**src/rtl/bcd_pkg.sv**
```systemverilog
// Shared definitions for the digit-serial BCD adder: digit width, decimal
// correction constant, controller states and the tens-detect function.
package bcd_pkg;

    localparam int         BCD_W    = 4;
    localparam logic [4:0] BCD_CORR = 5'd6;

    typedef enum logic [1:0] {
        IDLE = 2'd0,
        RUN  = 2'd1,
        DONE = 2'd2
    } state_t;

    // A raw digit sum of 10..19 needs decimal correction. The OR of these
    // three terms catches exactly that range and also flags the nibble
    // patterns 0xA..0xF.
    function automatic logic bcd_tens(input logic [4:0] bin);
        return bin[4] | (bin[3] & bin[2]) | (bin[3] & bin[1]);
    endfunction

endpackage

```
**src/rtl/bcd_digit_correct.sv**
```systemverilog
// Single-digit BCD add with decimal correction. The fault input inverts the
// tens decision, modelling a faulty correction majority gate.
module bcd_digit_correct
    import bcd_pkg::*;
(
    input  logic [BCD_W-1:0] a_d,
    input  logic [BCD_W-1:0] b_d,
    input  logic             cin,
    input  logic             fault,
    output logic [BCD_W-1:0] sum_d,
    output logic             tens_out
);

    logic [4:0] bin;
    logic [4:0] corr;
    logic       tf;

    always_comb begin
        bin   = {1'b0, a_d} + {1'b0, b_d} + {4'd0, cin};
        corr  = bin + BCD_CORR;
        tf    = bcd_tens(bin) ^ fault;
        sum_d = tf ? corr[3:0] : bin[3:0];
    end

    assign tens_out = tf;

endmodule

```
**src/rtl/bcd_serial_adder.sv**
```systemverilog
// Digit-serial packed-BCD adder: one digit per clock through a shared
// correction stage, with operands and fault mask latched at start.
module bcd_serial_adder
    import bcd_pkg::*;
#(
    parameter int DIGITS = 4
) (
    input  logic                    clk,
    input  logic                    rst_n,
    input  logic                    start,
    input  logic [BCD_W*DIGITS-1:0] a,
    input  logic [BCD_W*DIGITS-1:0] b,
    input  logic                    cin,
    input  logic [DIGITS-1:0]       fault_mask,
    output logic                    busy,
    output logic                    done,
    output logic [BCD_W*DIGITS-1:0] sum,
    output logic                    cout,
    output logic                    invalid
);

    localparam int IDX_W = (DIGITS > 1) ? $clog2(DIGITS) : 1;
    localparam int OP_W  = BCD_W * DIGITS;

    state_t                state_q, state_d;
    logic [IDX_W-1:0]      idx_q, idx_d;
    logic                  carry_q, carry_d;
    logic [OP_W-1:0]       a_q, a_d;
    logic [OP_W-1:0]       b_q, b_d;
    logic [DIGITS-1:0]     mask_q, mask_d;
    logic [OP_W-1:0]       sum_q, sum_d;
    logic                  cout_q, cout_d;
    logic                  invalid_q, invalid_d;

    logic [BCD_W-1:0]      dig_a;
    logic [BCD_W-1:0]      dig_b;
    logic                  dig_fault;
    logic [BCD_W-1:0]      dig_sum;
    logic                  dig_tens;
    logic                  in_invalid;

    assign dig_a     = a_q[int'(idx_q)*BCD_W +: BCD_W];
    assign dig_b     = b_q[int'(idx_q)*BCD_W +: BCD_W];
    assign dig_fault = mask_q[idx_q];

    bcd_digit_correct u_digit (
        .a_d      (dig_a),
        .b_d      (dig_b),
        .cin      (carry_q),
        .fault    (dig_fault),
        .sum_d    (dig_sum),
        .tens_out (dig_tens)
    );

    always_comb begin
        in_invalid = 1'b0;
        for (int i = 0; i < DIGITS; i++) begin
            if (a[i*BCD_W +: BCD_W] > 4'd9 || b[i*BCD_W +: BCD_W] > 4'd9)
                in_invalid = 1'b1;
        end
    end

    always_comb begin
        state_d   = state_q;
        idx_d     = idx_q;
        carry_d   = carry_q;
        a_d       = a_q;
        b_d       = b_q;
        mask_d    = mask_q;
        sum_d     = sum_q;
        cout_d    = cout_q;
        invalid_d = invalid_q;

        unique case (state_q)
            IDLE: begin
                if (start) begin
                    a_d       = a;
                    b_d       = b;
                    mask_d    = fault_mask;
                    carry_d   = cin;
                    idx_d     = '0;
                    sum_d     = '0;
                    cout_d    = 1'b0;
                    invalid_d = in_invalid;
                    state_d   = RUN;
                end
            end
            RUN: begin
                sum_d[int'(idx_q)*BCD_W +: BCD_W] = dig_sum;
                carry_d = dig_tens;
                if (idx_q == IDX_W'(DIGITS - 1)) begin
                    cout_d  = dig_tens;
                    idx_d   = '0;
                    state_d = DONE;
                end else begin
                    idx_d = idx_q + 1'b1;
                end
            end
            DONE: begin
                state_d = IDLE;
            end
            default: begin
                state_d = IDLE;
            end
        endcase
    end

    always_ff @(posedge clk or negedge rst_n) begin
        if (!rst_n) begin
            state_q   <= IDLE;
            idx_q     <= '0;
            carry_q   <= 1'b0;
            a_q       <= '0;
            b_q       <= '0;
            mask_q    <= '0;
            sum_q     <= '0;
            cout_q    <= 1'b0;
            invalid_q <= 1'b0;
        end else begin
            state_q   <= state_d;
            idx_q     <= idx_d;
            carry_q   <= carry_d;
            a_q       <= a_d;
            b_q       <= b_d;
            mask_q    <= mask_d;
            sum_q     <= sum_d;
            cout_q    <= cout_d;
            invalid_q <= invalid_d;
        end
    end

    assign busy    = (state_q == RUN);
    assign done    = (state_q == DONE);
    assign sum     = sum_q;
    assign cout    = cout_q;
    assign invalid = invalid_q;

endmodule

```
**config.mk**
```make
export PLATFORM = asap7
export DESIGN_NAME = bcd_serial_adder
export DESIGN_NICKNAME = d
export VERILOG_FILES = /design/src/rtl/bcd_pkg.sv /design/src/rtl/bcd_digit_correct.sv /design/src/rtl/bcd_serial_adder.sv
export SDC_FILE = /design/constraint.sdc
export NUM_CORES = 1
export LEC_CHECK = 0
export BUFFER_PORTS_ARGS = -buffer_cell BUFx4_ASAP7_75t_R
export CAP_MARGIN = 15
export CORE_UTILIZATION = 45
export CORNER = TC
export CTS_CLUSTER_DIAMETER = 50
export DETAILED_ROUTE_END_ITERATION = 10
export PLACE_DENSITY = 0.67
export SYNTH_ARGS = -nofsm -noshare
export SYNTH_HDL_FRONTEND = slang
export SYNTH_HIERARCHICAL = 1
export SYNTH_MINIMUM_KEEP_SIZE = 0
export SYNTH_SLANG_ARGS = --single-unit
```
**constraint.sdc**
```tcl
# times in ps, capacitances in fF
create_clock -name clk -period 840 [get_ports clk]
set_clock_uncertainty 10 [all_clocks]
set_input_delay 84 -clock clk [delete_from_list [all_inputs] [get_ports clk]]
set_output_delay 84 -clock clk [all_outputs]
set_load 5 [all_outputs]
```
==> impl_metrics.py, run 1 <==
metrics = {
    "outcome": {
        "status": "completed",
    },
    "detailed_routing": {
        "vias": 3226,
        "vias_per_cell": 6.08,
        "drc": 0,
        "drtIter0Drc": 98,
        "wire_per_inst_um": 1.66,
        "routed_wl_um": 883,
        "dr.pass1.iters": 4,
        "antenna_left": 0,
    },
    "clock_tree": {
        "cts_buffers": 9,
        "clk_pin_slew_ps": 36,
        "htreeDepth": 3,
        "post_cts.repair.setup_buffers": 0,
        "postCtsResizedCells": 0,
        "clk_latency_ps": 63,
        "cts_sinks": 59,
        "cts_tree": "done",
        "cts-hold-fix-buffers": 0,
        "root_buffer": "BUFx2",
        "clk_path_buf_depth": 2,
    },
    "yosys": {
        "synth_area_um2": 48.4,
        "synth-xor-area-share_pct": 1.39,
        "yosys_warnings": 33,
        "synth_area_per_cell_um2": 0.142,
        "synth_flop_cell": "DFFASRHQNx1",
        "syn-instance-count": 341,
        "yosys.area_share.simple_pct": 15.9,
        "ys_async_sr_fraction_pct": 100,
        "synth-seq-area-share_pct": 46.2,
        "synth_compound_area_share_pct": 24.7,
        "ys_types": 33,
        "synth-seq-cells": 59,
        "synth_comb_area_leader": "compound AO/OA/AOI/OAI gates",
        "synth_adder_area_share_pct": 1.81,
    },
    "worst_setup_path": {
        "cp.required_ps": 875,
        "startpoint_type": "flop",
        "cp.arrival_ps": 705,
        "rr_worst_depth": 15,
        "path_max_fanout": 15,
        "worstSetupPathType": "reg2reg",
        "cp-end-kind": "flop",
        "reg2reg_slack_ps": 170,
    },
    "cells_and_area": {
        "fin_nets": 494,
        "final_cell_mix": "DFFASRHQNx1, TIEHIx1, BUFx4",
        "drive_above_1_share_pct": 36.0,
        "multi_input_area_um2": 21.2,
        "nFillCells": 599,
        "syn_to_final_growth_pct": 20.2,
        "seq_area_um2": 22.4,
        "antennaDiodeCount": 0,
    },
    "die": {
        "die_height_um": 12.4,
        "fp.dieW_um": 12.4,
        "core_region_area_um2": 106,
        "start_util_pct": 45.7,
        "dieArea_um2": 153,
        "rows": 38,
        "io_pins": 60,
    },
    "timing": {
        "fin_ws_ps": 170,
        "drv_slew": 0,
        "tightest_slew_ps": 180,
        "layout_min_cycle_time_ps": 670,
        "hold_violations": 0,
        "fmax_ghz": 1.49,
        "tns_ps": 0,
        "relSlewSlack_pct": 43.8,
        "setup_viol": 0,
        "timing.final.crit_share_pct": 79.7,
        "whs_ps": 27.1,
        "rsz0062_at_grt": "false",
    },
    "grt": {
        "grt_pass1_vias": 2969,
        "grt_pass1_wl_mm": 1.44,
        "grt_overflow": 0,
        "grtUsageTotal_pct": 7.37,
        "grt_max_degree": 60,
    },
    "place": {
        "post-dp-hpwl_um": 662,
        "post-place-ws_ps": 182,
        "gp_congestion": 0.565,
        "port_buffers": 59,
    },
    "run": {
        "cap_violations": 0,
    },
    "worst_hold_path": {
        "worstHoldPathType": "in2async",
    },
}
[sequential cells by signal (all words and copies together), names as in the netlist]
register,count
a_q,16
b_q,16
sum,16
mask_q,4
idx_q,2
state_q,2
carry_q,1
cout,1
invalid,1
[layer usage]
metal / GRT usage [%] / routed length [µm] / up-vias
M4: 2.53 / 79 / 29
M3: 13.5 / 419 / 166
M2: 18.0 / 360 / 1761
M5: 2.45 / 25 / 0
M1: - / - / 1270
M7: 0 / 0 / -
M6: 0 / 0 / 0
[metrics by stage]
stage          cell area, µm²  std cells  util [%]
3_3_place_gp             56.9        516      53.8
3_5_place_dp             56.9        516      53.8
2_1_floorplan            50.9        399         -
4_1_cts                  58.1        531      54.9
5_1_grt                  58.1        531      54.9
6_report                 58.1        531      54.9
[cell type report]
cell class,instances,area share (%)
Clock buffer,11,1.55
Clock inverter,4,0.552
Inverter,54,4.06
Multi-Input combinational cell,207,36.5
Sequential cell,59,38.5
Tap cell,76,3.81
Tie cell,59,4.44
Timing Repair Buffer,61,10.7
[cells by family (layout without fill, tap and decap cells)]
group | Yosys count | in the layout
fa+ha+maj | 5 | 5
buf+inv | 74 | 130
other cells | 1 | 59
simple gates | 85 | 85
xor+xnor | 4 | 4
compound gates | 113 | 113
flops | 59 | 59
[worst paths after layout]
check                                startpoint                     to
setup / recovery           idx_q[0]$_DFFE_PN0P_    carry_q$_DFFE_PN0P_
hold / removal                            rst_n     a_q[8]$_DFFE_PN0P_
setup reg to reg           idx_q[0]$_DFFE_PN0P_    carry_q$_DFFE_PN0P_
hold reg to reg             sum[14]$_DFFE_PN0P_    sum[14]$_DFFE_PN0P_
max in group asynchronous                 rst_n     a_q[6]$_DFFE_PN0P_
min in group clk                  fault_mask[2]  mask_q[2]$_DFFE_PN0P_
[cell usage after synthesis (2+ instances only)]
cell type | number | area share [%]
BUFx2 | 10 | 1.5
OA21x2 | 24 | 5.1
FAx1 | 3 | 1.3
AO22x2 | 8 | 2.4
NOR2x1 | 28 | 5.1
OR4x1 | 5 | 1.1
AO221x1 | 3 | 0.90
XNOR2x2 | 2 | 0.66
AND4x2 | 2 | 0.48
NAND2x1 | 15 | 2.7
OA211x2 | 9 | 2.2
BUFx6f | 5 | 1.5
OR3x1 | 6 | 1.1
BUFx12f | 3 | 1.6
BUFx3 | 2 | 0.36
AND2x2 | 21 | 3.8
DFFASRHQNx1 | 59 | 46
MAJx2 | 2 | 0.54
AO21x1 | 41 | 7.4
INVx1 | 54 | 4.9
OAI21x1 | 9 | 2.2
AND3x1 | 4 | 0.72
AO21x2 | 16 | 3.4
[worst max-delay path, cell delays in order, from the launching register on]
cell         delay (ps)
DFFASRHQNx1         108
INVx1                58
OA211x2              59
AO21x1               29
FAx1                 38
INVx1                18
MAJx2                31
MAJx2                27
INVx1                12
FAx1                 99
INVx1                37
AO21x1               29
AO21x1               18
AND3x2               26
AND3x1               27
AO221x1              22
Power of run 1 is left out: the tool's default activity adds up to more than one toggle a clock period on the data nets, which glitch-free logic cannot reach.
==> run 2, diff against run 1 <==
- PLACE_DENSITY: 0.67 -> 0.7
- clock period: 840 -> 560 ps (I/O delays scaled with it)
==> impl_metrics.py, run 2 (synthesis results as in run 1) <==
metrics = {
    "grt": {
        "grt_overflow": 0,
        "grt_max_degree": 60,
        "grt_pass1_wl_mm": 1.47,
        "grt_pass1_vias": 3250,
        "grtUsageTotal_pct": 7.55,
    },
    "detailed_routing": {
        "routed_wl_um": 888,
        "wl_m2_um": 321,
        "vias_per_cell": 6.20,
        "drtIter0Drc": 85,
        "wl_m3_um": 442,
        "antenna_left": 0,
        "wl_m4_um": 93,
        "drc": 0,
        "vias": 3346,
        "wire_per_inst_um": 1.64,
        "routed.top_layer": "M5",
        "dr.pass1.iters": 4,
    },
    "timing": {
        "timing.final.crit_share_pct": 94.3,
        "tightest_slew_ps": 180,
        "layout_min_cycle_time_ps": 528,
        "fmax_ghz": 1.89,
        "relSlewSlack_pct": 43.8,
        "whs_ps": -0.272,
        "drv_slew": 0,
        "setup_viol": 0,
        "hold_violations": 1,
        "tns_ps": 0,
        "rsz0062_at_grt": "false",
    },
    "cells_and_area": {
        "syn_to_final_growth_pct": 22.4,
        "final_cell_mix": "DFFASRHQNx1, TIEHIx1, BUFx4",
        "drive_above_1_share_pct": 37.5,
        "fin_nets": 503,
        "antennaDiodeCount": 0,
    },
    "worst_setup_path": {
        "rr_worst_depth": 16,
        "reg2reg_slack_ps": 32,
        "startpoint_type": "flop",
        "r2r_end": "carry_q$_DFFE_PN0P_",
        "cp-end-kind": "flop",
        "path_max_fanout": 10,
        "worstSetupPathType": "reg2reg",
        "cp.required_ps": 593,
        "timing.rr.start": "idx_q[1]$_DFFE_PN0P_",
        "cp.arrival_ps": 561,
    },
    "clock_tree": {
        "cts_buffers": 9,
        "cts_tree": "done",
        "postCtsResizedCells": 0,
        "clk_path_buf_depth": 2,
        "cts_sinks": 59,
        "root_buffer": "BUFx2",
        "clk_pin_slew_ps": 30,
        "htreeDepth": 3,
        "clk_latency_ps": 63,
    },
    "die": {
        "start_util_pct": 45.7,
        "rows": 38,
        "fp.dieW_um": 12.4,
        "die_height_um": 12.4,
        "core_region_area_um2": 106,
        "io_pins": 60,
        "dieArea_um2": 153,
    },
    "place": {
        "gp_congestion": 0.580,
        "port_buffers": 59,
        "post-dp-hpwl_um": 691,
    },
    "worst_hold_path": {
        "worstHoldPathType": "in2async",
    },
    "outcome": {
        "status": "finished, violations left",
        "violations": "hold timing",
    },
    "run": {
        "cap_violations": 0,
    },
}
run 2: cell type report:
cell class | instances | area [µm²]
Clock buffer | 14 | 1.36
Multi-Input combinational cell | 207 | 21.2
Sequential cell | 59 | 22.4
Clock inverter | 1 | 0.0729
Fill cell | 596 | 46.6
Inverter | 54 | 2.38
Tap cell | 76 | 2.22
Tie cell | 59 | 2.58
Timing Repair Buffer | 70 | 7.07
run 2: through the flow:
step                std cells  cell area [µm²]  utilization, %  setup slack, ps
floorplan                 399             51.0               -             4.64
global placement          523             57.7            54.5             47.6
detailed placement        523             57.7            54.5             42.6
CTS                       538             59.1            55.8             36.1
global route              540             59.2            56.0             13.5
finish                    540             59.2            56.0             32.1
run 2: what timing repair did:
action                     CTS  global route
setup buffers                0             0
hold buffers                 0             2
setup endpoints to repair    0             0
hold endpoints to repair     0             2
run 2: layer usage:
| metal | vias to the layer above | track usage (%) |
|---|---|---|
| M4 | 34 | 3.29 |
| M3 | 192 | 15.5 |
| M6 | 0 | 0 |
| M7 | - | 0 |
| M2 | 1831 | 15.7 |
| M5 | 0 | 2.56 |
| M1 | 1289 | - |
run 2: worst max-delay path by stage:
stage,from,endpoint
finish,idx_q[1]$_DFFE_PN0P_,carry_q$_DFFE_PN0P_
global route,idx_q[1]$_DFFE_PN0P_,carry_q$_DFFE_PN0P_
CTS,idx_q[1]$_DFFE_PN0P_,carry_q$_DFFE_PN0P_
detailed placement,idx_q[1]$_DFFE_PN0P_,carry_q$_DFFE_PN0P_
global placement,idx_q[1]$_DFFE_PN0P_,carry_q$_DFFE_PN0P_
floorplan,idx_q[0]$_DFFE_PN0P_,carry_q$_DFFE_PN0P_
run 2: critical path: stages, from the launching register on:
cell	delay [ps]
DFFASRHQNx1	99
NAND2x1	15
OA211x2	37
AO21x1	28
FAx1	38
INVx1	15
MAJx2	28
MAJx2	28
INVx2	10
FAx1	40
BUFx3	28
INVx1	15
AO21x1	23
AO21x1	17
AND3x2	26
AND3x1	27
AO221x1	22
Power of run 2 is left out for the same reason.
==> run 3, diff against run 2 <==
- PLACE_DENSITY: 0.7 -> 0.67
- clock period: 560 -> 640 ps (I/O delays scaled with it)
==> impl_metrics.py, run 3 (synthesis results as in run 1) <==
metrics = {
    "outcome": {
        "status": "completed",
    },
    "detailed_routing": {
        "wl_m3_um": 444,
        "vias": 3253,
        "wire_per_inst_um": 1.70,
        "wl_m2_um": 355,
        "routed_wl_um": 909,
        "drc": 0,
        "vias_per_cell": 6.07,
        "antenna_left": 0,
        "routed.top_layer": "M5",
        "dr.pass1.iters": 4,
        "drtIter0Drc": 119,
        "wl_m4_um": 79,
    },
    "clock_tree": {
        "cts_tree": "done",
        "htreeDepth": 3,
        "clk_latency_ps": 63,
        "clk_path_buf_depth": 2,
        "post_cts.repair.setup_buffers": 0,
        "cts_buffers": 9,
        "root_buffer": "BUFx2",
        "cts_sinks": 59,
        "postCtsResizedCells": 0,
        "clk_pin_slew_ps": 31,
        "cts-hold-fix-buffers": 0,
    },
    "worst_setup_path": {
        "startpoint_type": "flop",
        "crit_path_cell_trace": "BUFx3, NAND2x1, OA211x2, AO21x1, MAJx2, MAJx2, INVx1, FAx1, BUFx3, INVx1, AO21x1, AO21x1, AND3x2, AND3x1, OA21x2",
        "cp.arrival_ps": 610,
        "slowest_stage": "DFFASRHQNx1",
        "worstSetupPathType": "reg2reg",
        "slowest_delay_ps": 102,
        "path_max_fanout": 20,
        "crit_top_cell": "AO21x1",
        "cp-end-kind": "flop",
        "cp.required_ps": 676,
    },
    "die": {
        "io_pins": 60,
        "die_height_um": 12.4,
        "start_util_pct": 45.7,
        "rows": 38,
        "core_region_area_um2": 106,
        "dieArea_um2": 153,
        "fp.dieW_um": 12.4,
    },
    "run": {
        "cap_violations": 0,
    },
    "grt": {
        "grt_pass1_vias": 3172,
        "grtUsageTotal_pct": 7.78,
        "grt_pass1_wl_mm": 1.51,
        "grt_max_degree": 60,
        "grt_overflow": 0,
    },
    "timing": {
        "layout_min_cycle_time_ps": 575,
        "relSlewSlack_pct": 46.9,
        "fmax_ghz": 1.74,
        "hold_violations": 0,
        "tightest_slew_ps": 170,
        "timing.final.crit_share_pct": 89.8,
        "setup_viol": 0,
        "tns_ps": 0,
        "rsz0062_at_grt": "false",
        "drv_slew": 0,
    },
    "cells_and_area": {
        "final_cell_mix": "DFFASRHQNx1, TIEHIx1, BUFx4",
        "nFillCells": 580,
        "syn_to_final_growth_pct": 21.4,
        "antennaDiodeCount": 0,
        "drive_above_1_share_pct": 36.7,
        "fin_nets": 498,
    },
    "place": {
        "post-dp-hpwl_um": 686,
        "gp_congestion": 0.531,
        "port_buffers": 59,
    },
    "worst_hold_path": {
        "worstHoldPathType": "in2async",
    },
}
[run 3: cell count changes in the layout (fill, tap and decap cells not counted)]
cell and delta:
BUFx8 -1, INVx4 +2, INVx2 -1, BUFx2 -2, INVx1 +1, BUFx3 -2
BUFx6f -1
[run 3: cell type report]
cell class | instances | area (µm²) | share of cell area (%)
Inverter | 54 | 2.36 | 4.02
Tap cell | 76 | 2.22 | 3.77
Multi-Input combinational cell | 207 | 21.2 | 36.1
Timing Repair Buffer | 65 | 6.60 | 11.2
Clock inverter | 3 | 0.248 | 0.422
Sequential cell | 59 | 22.4 | 38.1
Tie cell | 59 | 2.58 | 4.39
Clock buffer | 13 | 1.18 | 2.01
[run 3: final timing paths]
path                                         endpoint  slack [ps]            startpoint  cells past startpoint
worst max-delay path                 cout$_DFFE_PN0P_          65  idx_q[1]$_DFFE_PN0P_                     15
worst min-delay path              sum[11]$_DFFE_PN0P_          11                 rst_n                      1
worst max register to register       cout$_DFFE_PN0P_          65  idx_q[1]$_DFFE_PN0P_                     15
worst min register to register    sum[11]$_DFFE_PN0P_          56   sum[11]$_DFFE_PN0P_                      2
max in group asynchronous       mask_q[3]$_DFFE_PN0P_         562                 rst_n                      1
min in group clk                   b_q[8]$_DFFE_PN0P_          14                  b[8]                      2
[run 3: stage by stage]
| step | setup WS, ps | instances | instance area [µm²] | hold WS [ps] | util, % |
|---|---|---|---|---|---|
| floorplan | 66.3 | 399 | 50.9 | 32.8 | - |
| global placement | 88.3 | 520 | 57.3 | 58.3 | 54.2 |
| detailed placement | 71.1 | 520 | 57.3 | 58.8 | 54.2 |
| CTS | 68.4 | 536 | 58.8 | 10.9 | 55.5 |
| global route | 50.4 | 536 | 58.8 | 6.28 | 55.5 |
| finish | 65.4 | 536 | 58.8 | 11.2 | 55.5 |
[run 3: routing by layer]
layer | global-route usage, % | up-vias
M1 | - | 1280
M4 | 2.63 | 31
M5 | 2.89 | 0
M2 | 17.6 | 1785
M6 | 0 | 0
M3 | 15.2 | 157
M7 | 0 | -
[run 3: worst max-delay path, delay by kind of cell (launching register included)]
family / cells / cell delay (ps)
simple gates: 3 / 71
fa+ha+maj: 3 / 146
buf+inv: 4 / 113
flops: 1 / 102
compound gates: 5 / 112
Power of run 3 is left out for the same reason.
